## config.mk

```make
export PLATFORM = asap7
export DESIGN_NAME = l2_sequencer
export DESIGN_NICKNAME = d
export VERILOG_FILES = /design/src/rtl/l2_sequencer.sv
export SDC_FILE = /design/constraint.sdc
export NUM_CORES = 1
export LEC_CHECK = 0
export BUFFER_PORTS_ARGS = -buffer_cell BUFx3_ASAP7_75t_R
export CAP_MARGIN = 20
export CORE_ASPECT_RATIO = 1.75
export CORE_UTILIZATION = 30
export CORNER = BC
export DETAILED_ROUTE_END_ITERATION = 10
export GPL_ROUTABILITY_DRIVEN = 0
export HOLD_SLACK_MARGIN = 3.0
export PLACE_DENSITY = 0.6
export SLEW_MARGIN = 20
export SYNTH_ARGS = -nofsm -noshare
export SYNTH_HDL_FRONTEND = slang
export SYNTH_SLANG_ARGS = --single-unit
```

## constraint.sdc

```tcl
# times in ps, capacitances in fF
create_clock -name clk -period 335 [get_ports clk]
set_clock_uncertainty 10 [all_clocks]
set_input_delay 83.75 -clock clk [delete_from_list [all_inputs] [get_ports clk]]
set_output_delay 83.75 -clock clk [all_outputs]
set_load 0.5 [all_outputs]
```

## src/rtl/l2_sequencer.sv

```systemverilog
// l2_sequencer: clears, bias-loads and streams the layer-2 MAC array, then argmaxes the accumulators.
// Optional `L2_SEQ_MAXSCORE_EN exposes the winning accumulator value on max_score.
module l2_sequencer #(
    parameter int N_HIDDEN = 32,
    parameter int N_OUT    = 10,
    parameter int ACC_W    = 20
) (
    input  logic                   clk,
    input  logic                   rst,
    input  logic                   start,
    output logic                   busy,
    output logic [4:0]             mem_addr,
    output logic                   mac_clr,
    output logic                   mac_init_bias,
    output logic                   mac_en,
    input  logic [N_OUT*ACC_W-1:0] acc_in_packed,
    output logic                   done,
    output logic [3:0]             result_class,
    output logic                   result_valid
`ifdef L2_SEQ_MAXSCORE_EN
    ,
    output logic signed [ACC_W-1:0] max_score
`endif
);
    typedef enum logic [2:0] {IDLE, CLR, BIAS, MAC, SETTLE, ARGMAX, DONE} state_t;
    state_t state, nxt;
    logic [5:0] k;
    logic [3:0] i, idx;
    logic signed [ACC_W-1:0] best, lane;
    logic signed [ACC_W-1:0] lanes [N_OUT];
    logic take, k_last, i_last;
    for (genvar j = 0; j < N_OUT; j++) begin : g_lane
        assign lanes[j] = acc_in_packed[j*ACC_W +: ACC_W];
    end
    assign k_last = k == 6'(N_HIDDEN - 1);
    assign i_last = i == 4'(N_OUT - 1);
    assign busy = state != IDLE;
    assign mac_clr = state == CLR;
    assign mac_init_bias = state == BIAS;
    assign mac_en = state == MAC;
    assign done = state == DONE;
    // The address runs one ahead of k to cover the registered memory read; the last fetch is a don't-care.
    assign mem_addr = (state == MAC) ? (k_last ? 5'(N_HIDDEN - 1) : 5'(k + 6'd1)) : 5'd0;
    always_comb begin
        nxt = state;
        lane = lanes[i];
        take = (i == 4'd0) || (lane > best);
        case (state)
            IDLE:    nxt = start ? CLR : IDLE;
            CLR:     nxt = BIAS;
            BIAS:    nxt = MAC;
            MAC:     nxt = k_last ? SETTLE : MAC;
            SETTLE:  nxt = ARGMAX;
            ARGMAX:  nxt = i_last ? DONE : ARGMAX;
            DONE:    nxt = IDLE;
            default: nxt = IDLE;
        endcase
    end
    always_ff @(posedge clk) begin
        if (rst) begin
            state <= IDLE;
            k <= '0;
            i <= '0;
            best <= '0;
            idx <= '0;
            result_class <= '0;
            result_valid <= 1'b0;
`ifdef L2_SEQ_MAXSCORE_EN
            max_score <= '0;
`endif
        end else begin
            state <= nxt;
            k <= (state == MAC) ? k + 6'd1 : 6'd0;
            i <= (state == ARGMAX) ? i + 4'd1 : 4'd0;
            if (state == ARGMAX && take) begin
                best <= lane;
                idx <= i;
            end
            if (state == IDLE && start)
                result_valid <= 1'b0;
            // Fold the last comparison straight into the result so it is valid throughout DONE.
            if (state == ARGMAX && i_last) begin
                result_class <= take ? i : idx;
                result_valid <= 1'b1;
`ifdef L2_SEQ_MAXSCORE_EN
                max_score <= take ? lane : best;
`endif
            end
        end
    end
endmodule

```

Yosys cells after proc, flatten, opt, wreduce, memory -nomap -nowiden --
Index checks and enable logic that the tools add are counted.
Word-level totals: flip-flop bits (word level) 42, latch bits 0, bits in writable memories 0, memory bits (read-only) 0, input bits 203, output and inout port bits 15, logic and storage cells 44, memories kept 0
Operators by class: $add $sub $neg 2, multiply operators 0, div/mod/pow operators 0, order comparisons 2, equality and inequality tests 8, shift-type cells 0, muxes and demuxes 12, bitwise operators 3, reductions and logical operators 10
Operators with widths (count):
- binary-select mux 20 bit (select 4 bit) | 1
- two-way mux 20 bit | 2
- greater-than comparator 20 bit | 1
- one-hot mux 3 bit (6 select lines) | 1
- two-way mux 5 bit | 2
- equality test 3 bit (second input constant) | 3
- adder 6 x 1 -> 6 bit (second input constant) | 1
- equality test 3 x 2 -> 1 bit (second input constant) | 2
- equality test 6 x 5 -> 1 bit (second input constant) | 1
- greater-or-equal comparator 5 bit (second input constant) | 1
- NOT 4 -> 5 bit | 1
- adder 4 x 1 -> 4 bit (second input constant) | 1
- equality test 4 bit (second input constant) | 1
- logical NOT 4 bit | 1
- two-way mux 4 bit | 1
- OR reduction 2 bit | 2
- equality test 3 x 1 -> 1 bit (second input constant) | 1
- logical AND 1 bit | 3
- logical NOT 3 bit | 1
- two-way mux 1 bit | 3
- two-way mux 3 bit | 1
- nonzero test 3 bit | 1
- two-way mux 2 bit | 1
- NOT 1 bit | 2
- 2 further kinds | 2

Logic depth before layout (Yosys ltp) --
Gate-level depths: netlist of the first run.
word-level depth 7, mapped depth 16, mapped depth without buffers 11

Worst setup path after synthesis of the first run --
OpenSTA, ideal clock, no wires.
path type input to register, from in acc_in_packed[75], to reg idx[0], setup time 15.1 ps, arrival time 345.3 ps, required time 309.9 ps, path slack -35.3 ps, cell stages on the path 13, buffers on the path 2, cell sequence OR2x2 -> OA211x2 -> AO211x2 -> AO32x1 -> XOR2x2 -> AND4x1 -> AND2x2 -> AO32x1 -> AO221x1 -> BUFx6f -> BUFx12f -> OA21x2 -> OA21x2
On the way: word-level cells in the longest chain between the ends 6
RTL lines:
- start: declaration | RTL line 16 | input logic [N_OUT*ACC_W-1:0] acc_in_packed,
- binary-select mux 20 bit (select 4 bit) | RTL line 46 | lane = lanes[i];
- two-way mux 20 bit (not written as such) (2 in series) | RTL line 46
- greater-than comparator 20 bit | RTL line 47 | take = (i == 4'd0) || (lane > best);
- logical OR 1 bit | RTL line 47
- logical AND 1 bit | RTL line 75 | if (state == ARGMAX && take) begin
- end signal: assignment | RTL line 77 | idx <= i;
- end: declaration | RTL line 28 | logic [3:0] i, idx;
No other way between the ends. The select of a mux whose other input is x is not followed. A chain may end at the register's enable or synchronous reset.

Worst setup path in the final report of the first run --
from reg i[0], to reg idx[1]
On the way: word-level cells in the longest chain between the ends 7, elaborated cells on any way between the ends 8, those cells by class 1 x order compare; 3 x mux; 1 x bitwise; 3 x reduce/logical
RTL lines:
- start: declaration | RTL line 28
- start signal: assignment | RTL line 74 | i <= (state == ARGMAX) ? i + 4'd1 : 4'd0;
- NOT 4 -> 5 bit (not written as such) | RTL line 46
- binary-select mux 20 bit (select 4 bit) | RTL line 46
- two-way mux 20 bit (not written as such) (2 in series) | RTL line 46
- greater-than comparator 20 bit | RTL line 47
- logical OR 1 bit * | RTL line 47
- logical AND 1 bit * | RTL line 75
Every way passes the cells marked *; elsewhere a longest branch is shown, timed or not. The select of a mux whose other input is x is not followed.

==> impl_metrics.toml, run 1 <==
[outcome]
status = "complete, but fails checks"
violations = "negative setup slack"

[sta]
rsz0062_at_grt = "yes"
min_period_ps = 371
tns_ps = -890
worst_pin_slew_ps = 60.0
maxSlewHeadroom_pct = 81.2
drv_slew = 0
worst_slack_ps = -36.3
min_period_over_period_pct = 111
setup_viol = 28
max_freq_mhz = 2690
hold_viol_final = 0

[clock_network]
root_buffer = "BUFx4"
cts.sinks = 42
clk_latency_ps = 44
clk_pin_slew_ps = 21
cts_buffer_depth = 2
cts_tree = "done"
numCtsBuffers = 5
cts_max_level = 2

[route]
vias = 6857
vias_per_cell = 6.55
drt_iter0_drc = 128
drt.antenna.violating_nets = 0
wl_per_cell_um = 2.19
firstDrtPassIters = 4
drc = 0
wl_mm = 2.29

[logic_synthesis]
yosysSeqAreaShare_pct = 17.5
synth_comb_area_leader = "compound AO/OA/AOI/OAI gates"
synth-main-ff-cell = "DFFHQNx1"
synthXorXnorAreaFrac_pct = 3.68
ys_ff_latch = 42
ys_warn_count = 1
synth_simple_gate_area_share_pct = 27.6
synth_fa_ha_area_share_pct = 0.564
syn_area_per_cell_um2 = 0.113
async_flop_share_pct = 0
syn_inst = 618
syn_area_um2 = 69.8
ys_types = 41
synth-compound-area-share_pct = 40.3
synth_nets = 821

[global_routing]
grt_pass1_wl_mm = 3.42
grt-ovfl-total = 0
grt_usage_pct = 9.25
grt_pass1_vias = 6643
grt_max_degree = 37

[flow_run]
cap_violations = 0

[floorplanning]
die_w_um = 13.5
ios = 218
rows = 74
initial_core_util_pct = 30.4
coreArea_um2 = 230
dieArea_um2 = 300
die_y_um = 22.2

[layout]
final_cell_area_um2 = 101
drive_gt1_share_pct = 61.0
antenna_cells = 0
syn_to_final_growth_pct = 45.0
fillCellCount = 1202
finalNonFillerCells = 1047
nets = 1101
final_util_pct = 44.0

[placement]
place_area_um2 = 97.2
portBuffers = 217
placed_cells = 1020
dpl.hpwl_mm = 1.89

[setup_path]
critPathRequiredTime_ps = 362
arrival_ps = 399
reg2reg_slack_ps = -36
start_kind = "register"
ff2ff_path_depth = 14
crit_type = "reg -> reg"
r2r_start = "i[0]"
end_kind = "register"
path_max_fanout = 7
timing.rr.end = "idx[1]"

[min_path]
whs_path_depth = 1
whs_endpoint = "result_class[3]"
hold_path.class = "reg -> reg"
min_from = "result_class[3]"

[power_and_ir_drop]
p_leak_nw = 77.3
peakVddDrop_v = 0.00222
powerDensity_nw_per_um2 = 5060
[layout make-up]
class | instances | area, um^2 | area share [%]
multi-input cells | 460 | 50.8 | 50.2
repair buffers | 318 | 29.5 | 29.1
flip-flops and latches | 42 | 12.3 | 12.1
well taps | 148 | 4.32 | 4.26
inverters | 71 | 3.15 | 3.11
clock buffers | 6 | 0.948 | 0.936
clock inverters | 2 | 0.219 | 0.216
[worst max-delay path, cell delays in order (launching register included)]
cell      delay, ps
DFFHQNx2         59
BUFx6f           22
BUFx6f           15
OR2x2            15
OA211x2          25
AO211x2          17
AO32x1           30
AO22x1           25
OA31x2           17
OA21x2           19
OA31x2           19
AO221x2          34
BUFx6f           20
NAND2x1          10
OA211x2          20
[cells in the final DEF, fill, tap and decap left out, drive strengths merged, types with 3 or more instances in the layout]
master  instances
BUF           324
NAND2          78
INV            73
OA211          57
AND2           45
DFFHQN         42
OR2            34
OA21           32
AO21           32
OAI21          25
AOI21          22
AND3           21
OR3            17
AO32           12
XNOR2           9
AO221           9
XOR2            7
AO211           7
AOI211          7
NOR2            7
OA31            5
OR4             4
AO33            4
AO31            3
AOI22           3
MAJ             3
[cell usage after synthesis (all sizes together), types with 17 or more instances]
cell type / n / area [um^2]
DFFHQN: 42 / 12.2
OA21: 32 / 3.27
AND3: 21 / 1.84
NAND2: 78 / 6.82
AOI21: 22 / 2.57
AO21: 32 / 2.80
OR2: 34 / 2.97
OR3: 17 / 1.49
OA211: 57 / 6.65
INV: 71 / 3.13
AND2: 45 / 4.17
BUF: 45 / 4.13
OAI21: 25 / 2.92
[logic make-up after synthesis]
kind of cell / count (synthesis)
flops: 42
xor+xnor: 16
buf+inv: 116
compound gates: 228
simple gates: 213
fa+ha+maj: 3
[worst max path at each step]
stage / start / endpoint
after floorplan: acc_in_packed[73] / best[17]
after global placement: acc_in_packed[73] / best[0]
after detailed placement: acc_in_packed[73] / best[0]
after CTS: i[0] / best[12]
after global routing: i[0] / best[11]
final: i[0] / idx[1]
[registers in the layout, indices dropped and copies added, names as in the netlist]
name and cells:
best 20, i 4, idx 4, k 6, result_class 4, result_valid 1, state 3
[through the flow]
step | hold WS, ps | setup slack (ps) | power, W
floorplan | 29.1 | -32.6 | 0.000270
global placement | 31.3 | -47.8 | 0.000360
detailed placement | 31.7 | -48.9 | 0.000360
CTS | 32.3 | -31.7 | 0.000513
global route | 33.1 | -43.7 | 0.000524
finish | 31.8 | -36.3 | 0.000512
[timing repair]
item,CTS,global route
setup endpoints to repair,28,28
setup buffers,11,2
hold buffers,0,0
gates cloned,5,1
pin swaps,19,18
gates resized for setup,36,1
[layer usage]
metal  global-route usage, %  share of wire, %  wire length [um]  up-vias
M1                         -                 -                 -     2740
M2                      17.2                33               759     3588
M3                      19.6                50              1140      390
M4                      2.80               7.8               179      139
M5                      5.45               9.4               215        0
M6                         0                 0                 0        0
M7                         0                 0                 0        -
[where the power goes]
part | internal [W] | switching, W
clock network | 0.0000809 | 0.0000772
logic | 0.000110 | 0.0000529
registers | 0.000189 | 0.00000192
(Power assumes the default switching activity.)
==> run 2, diff against run 1 <==
--- a/config.mk
+++ b/config.mk
@@ -13,7 +13,7 @@
 export DETAILED_ROUTE_END_ITERATION = 10
 export GPL_ROUTABILITY_DRIVEN = 0
 export HOLD_SLACK_MARGIN = 3.0
-export PLACE_DENSITY = 0.6
+export PLACE_DENSITY_LB_ADDON = 0.2
 export SLEW_MARGIN = 20
 export SYNTH_ARGS = -nofsm -noshare
 export SYNTH_HDL_FRONTEND = slang
==> run 2 against run 1 <==
Net effect: the run still ends with negative setup slack unresolved; total power grew 7.2%; critical path type unchanged; via count down 1.2%; largest cell class unchanged; clock power grew 23%; fmax up 0.19%; core utilization grew 0.65 points; routed wire length up 1.0%; sequential share of layout area fell by 0.19 points.
==> impl_metrics.toml, run 2 (synthesis results as in run 1) <==
[outcome]
status = "complete, but fails checks"
violations = "negative setup slack"

[setup_path]
end_kind = "register"
crit_type = "reg -> reg"
critPathRequiredTime_ps = 362
path_max_fanout = 6
start_kind = "register"
max_stage_delay_ps = 53
cpMostUsedCell = "BUFx6f"
slowest_stage = "DFFHQNx2"
arrival_ps = 397
path_cells = "BUFx6f -> BUFx6f -> BUFx6f -> NAND2x2 -> AO33x2 -> OA33x2 -> AO222x2 -> OR3x1 -> OR3x1 -> OA31x2 -> AO221x2 -> BUFx6f -> NAND2x1 -> OA211x2"

[layout]
layout.cells.most_common_list = "BUFx3 (285), NAND2x1 (73), INVx1 (69), OA211x2 (57), DFFHQNx1 (40)"
antenna_cells = 0
largest_reg_flops = 20
final_util_pct = 44.7
nets = 1101
syn_to_final_growth_pct = 47.1
biggestRegsByFlops = "best: 20 flops, k: 6 flops"
layout_commonest_cell = "BUFx3"
regMostFlops = "best"
drive_gt1_share_pct = 61.4

[placement]
portBuffers = 217
dpl.hpwl_mm = 1.92

[power_and_ir_drop]
p_int_w = 0.000417
switchingPower_w = 0.000132
p_leak_nw = 79.0
power_frac_clock_pct = 35.5
peakVddDrop_v = 0.00279
seq_power_share_pct = 34.7
power_frac_comb_pct = 29.7
powerDensity_nw_per_um2 = 5340
p_sw_share_pct = 24.0

[clock_network]
cts_tree = "done"
numCtsBuffers = 5
cts_max_level = 2
root_buffer = "BUFx4"
cts_buffer_depth = 2
clk_pin_slew_ps = 23
cts.sinks = 42
clk_latency_ps = 45

[floorplanning]
die_y_um = 22.2
die_w_um = 13.5
ios = 218
initial_core_util_pct = 30.4
rows = 74
dieArea_um2 = 300
coreArea_um2 = 230

[global_routing]
grt_pass1_wl_mm = 3.48
grt_max_degree = 31
grt_pass1_vias = 6721
grt-ovfl-total = 0
grt_usage_pct = 9.37

[route]
vias = 6772
drc = 0
wl_per_cell_um = 2.21
drt.antenna.violating_nets = 0
drt_iter0_drc = 109
vias_per_cell = 6.47
wl_mm = 2.31
firstDrtPassIters = 3

[sta]
hold_viol_final = 0
whs_ps = 30.9
min_period_ps = 371
setup_viol = 28
min_period_over_period_pct = 111
drv_slew = 0
rsz0062_at_grt = "yes"
worst_pin_slew_ps = 145
maxSlewHeadroom_pct = 54.6
max_freq_mhz = 2700
worst_slack_ps = -35.6

[flow_run]
cap_violations = 0

[min_path]
hold_path.class = "reg -> reg"
==> run 2: cell count changes in the layout (fill, tap and decap cells not counted), sizes merged <==
cell	previous run	this run
AND2	45	46
CKINVDC	0	1
INV	73	71
==> run 2: timing repair <==
item	CTS	global route
gates cloned	4	1
setup buffers	10	3
gates resized for setup	39	3
setup endpoints to repair	28	28
pin swaps	12	10
hold buffers	0	0
==> run 2: final timing paths <==
path,from,to,slack [ps],depth (start not counted)
hold / removal,result_class[3],result_class[3],31,1
setup reg to reg,i[0],idx[2],-36,14
setup / recovery,i[0],idx[2],-36,14
hold reg to reg,result_class[3],result_class[3],31,1
==> run 2: stage by stage <==
step / cell area (um^2) / power (W) / setup WS [ps] / std cells / setup TNS [ps]
after CTS: 102 / 0.000549 / -29.8 / 1043 / -722
after global routing: 103 / 0.000562 / -42.3 / 1047 / -1076
after floorplan: 70.1 / 0.000270 / -32.6 / 618 / -680
after detailed placement: 97.5 / 0.000361 / -47.5 / 1021 / -1182
after global placement: 97.5 / 0.000361 / -45.7 / 1021 / -1153
final: 103 / 0.000549 / -35.6 / 1047 / -889
==> run 2: final cells by class <==
class / instances / area, um^2
fill: 1262 / 127
multi-input combinational: 461 / 51.2
timing repair buffer: 317 / 30.0
sequential: 42 / 12.3
tap: 148 / 4.32
inverter: 71 / 3.24
clock buffer: 7 / 1.39
clock inverter: 1 / 0.321
==> run 2: worst max-delay path, delay by kind of cell (launching register included) <==
kind	cells	cell delay, ps
buffers and inverters	4	67
and+or+nand+nor	4	65
AOI/OAI and AO/OA	6	163
DFF	1	53
==> run 2: power by group through the flow <==
| stage | combinational [W] | sequential (W) | clock (W) |
|---|---|---|---|
| final | 0.000163 | 0.000191 | 0.000195 |
| after global routing | 0.000170 | 0.000191 | 0.000201 |
| after CTS | 0.000163 | 0.000191 | 0.000195 |
| after detailed placement | 0.000163 | 0.000198 | 0 |
| after global placement | 0.000162 | 0.000198 | 0 |
| after floorplan | 0.0000729 | 0.000197 | 0 |
==> run 2: metal layers <==
layer	GRT usage, %	up-vias	wire length, um
M1	-	2741	-
M2	18.0	3528	785
M3	20.0	373	1160
M4	2.92	130	182
M5	4.50	0	191
M6	0	0	0
M7	0	-	0
==> run 3, diff against run 2 <==
--- a/config.mk
+++ b/config.mk
@@ -8,11 +8,13 @@
 export BUFFER_PORTS_ARGS = -buffer_cell BUFx3_ASAP7_75t_R
 export CAP_MARGIN = 20
 export CORE_ASPECT_RATIO = 1.75
+export CORE_MARGIN = 1.2
 export CORE_UTILIZATION = 30
 export CORNER = BC
 export DETAILED_ROUTE_END_ITERATION = 10
 export GPL_ROUTABILITY_DRIVEN = 0
 export HOLD_SLACK_MARGIN = 3.0
+export MAX_ROUTING_LAYER = M5
 export PLACE_DENSITY_LB_ADDON = 0.2
 export SLEW_MARGIN = 20
 export SYNTH_ARGS = -nofsm -noshare
==> run 3 against run 2 <==
Net effect: the run still ends with negative setup slack unresolved; total power down 15%; critical path depth did not move; sequential power barely moved; global-route usage rose by 2.1 points; largest power group is now registers.
==> impl_metrics.toml, run 3 (synthesis results as in run 1) <==
[min_path]
hold_path.class = "reg -> reg"
min_from = "result_class[3]"

[power_and_ir_drop]
p_leak_nw = 78.9
power_frac_comb_pct = 34.8
seq_power_share_pct = 40.7
p_total_w = 0.000468
powerDensity_nw_per_um2 = 4590
switchingPower_w = 0.000128
p_int_w = 0.000340
p_sw_share_pct = 27.3
power_frac_clock_pct = 24.4
peakVddDrop_v = 0.00194

[layout]
biggestRegsByFlops = "best: 20 flops, k: 6 flops"
layout_commonest_cell = "BUFx3"
regMostFlops = "best"
nets = 1108
multi_input_area_um2 = 51.0
drive_gt1_share_pct = 61.5
final_util_pct = 44.6
syn_to_final_growth_pct = 46.2
final_cell_area_um2 = 102
layout.cells.most_common_list = "BUFx3 (292), NAND2x1 (73), INVx1 (69), OA211x2 (57), AND2x2 (40)"
fillCellCount = 1262
regArea_um2 = 12.3
antenna_cells = 0
largest_reg_flops = 20

[clock_network]
clk_pin_slew_ps = 20
cts_tree = "done"
cts_buffer_depth = 2
clk_latency_ps = 44
numCtsBuffers = 5
cts_max_level = 2
cts.sinks = 42
root_buffer = "BUFx4"
hold_buffers = 0

[flow_run]
cap_violations = 0

[setup_path]
end_kind = "register"
start_kind = "register"
startpoint = "i[0]"
path_max_fanout = 8
critPathRequiredTime_ps = 361
arrival_ps = 399
crit_type = "reg -> reg"
r2r_start = "i[0]"

[sta]
maxSlewHeadroom_pct = 55.4
max_freq_mhz = 2680
worst_pin_slew_ps = 143
worst_slack_ps = -38.0
min_period_over_period_pct = 111
drv_slew = 0
setup_viol = 28
rsz0062_at_grt = "yes"
hold_viol_final = 0
whs_ps = 30.3
min_period_ps = 373

[route]
drt.antenna.violating_nets = 0
wl_mm = 2.31
drt_iter0_drc = 118
drc = 0
vias_per_cell = 6.38
vias = 6726
wl_per_cell_um = 2.19
firstDrtPassIters = 3

[outcome]
violations = "negative setup slack"
status = "complete, but fails checks"

[placement]
portBuffers = 217
place_area_um2 = 98.6
dpl.hpwl_mm = 1.98
pre_cts_ws_ps = -46.2

[floorplanning]
ios = 218
initial_core_util_pct = 30.5
coreArea_um2 = 229
die_y_um = 22.6
dieArea_um2 = 315
rows = 74
die_w_um = 13.9

[global_routing]
grt_use_m3_pct = 19.1
grt_pass1_wl_mm = 3.49
globalRoutem2Util_pct = 16.6
grt.busiest_layer = "M3"
m4_usage_pct = 2.78
grt_max_degree = 30
grt-ovfl-total = 0
grt_usage_pct = 11.5
grt_pass1_vias = 6745
[run 3: cell count changes in the layout (fill, tap and decap cells not counted), moves of 2 or more]
cell    change
BUFx3       +7
NOR2x1      +2
BUFx24      -2
NOR2x2      -2
INVx3       +2
[run 3: worst max-delay path, stage by stage, from the launching register on]
cell,delay [ps]
DFFHQNx2,51
BUFx6f,19
BUFx6f,14
OR2x2,16
OA211x2,25
AO211x2,17
AO32x1,29
XOR2x2,29
AND4x1,30
AND2x2,16
AO32x1,20
AO221x2,33
BUFx6f,19
OA21x2,17
OA21x2,16
[run 3: final cells by class]
cell class	count	area share [%]
tap	148	4.23
clock buffer	5	0.500
sequential	42	12.0
clock inverter	3	0.243
multi-input combinational	461	50.0
inverter	71	3.09
timing repair buffer	324	29.9
[run 3: layer usage]
layer	routed length, um	up-vias
M6	0	0
M2	813	3481
M5	183	0
M1	-	2755
M3	1150	357
M7	0	-
M4	170	133
[run 3: power groups by stage]
stage	sequential (W)	combinational, W	clock (W)
floorplan	0.000197	0.0000729	0
global placement	0.000198	0.000161	0
detailed placement	0.000198	0.000162	0
CTS	0.000191	0.000163	0.000116
global route	0.000191	0.000170	0.000121
finish	0.000191	0.000163	0.000114
[run 3: through the flow]
step	instances	TNS, ps
global placement	1033	-1122
detailed placement	1033	-1169
floorplan	618	-680
finish	1054	-913
CTS	1047	-871
global route	1054	-1160
[run 3: what timing repair did]
item	in CTS	in global routing
setup buffers	3	6
gates resized for setup	19	12
cloned	3	1
endpoints found under the setup margin	28	28
pin swaps	11	14
[run 3: path summary, 6_finish.rpt]
check | end | slack [ps] | cells past startpoint
hold / removal | result_class[3] | 30 | 1
setup reg to reg | idx[0] | -38 | 14
hold reg to reg | result_class[3] | 30 | 1
setup / recovery | idx[0] | -38 | 14
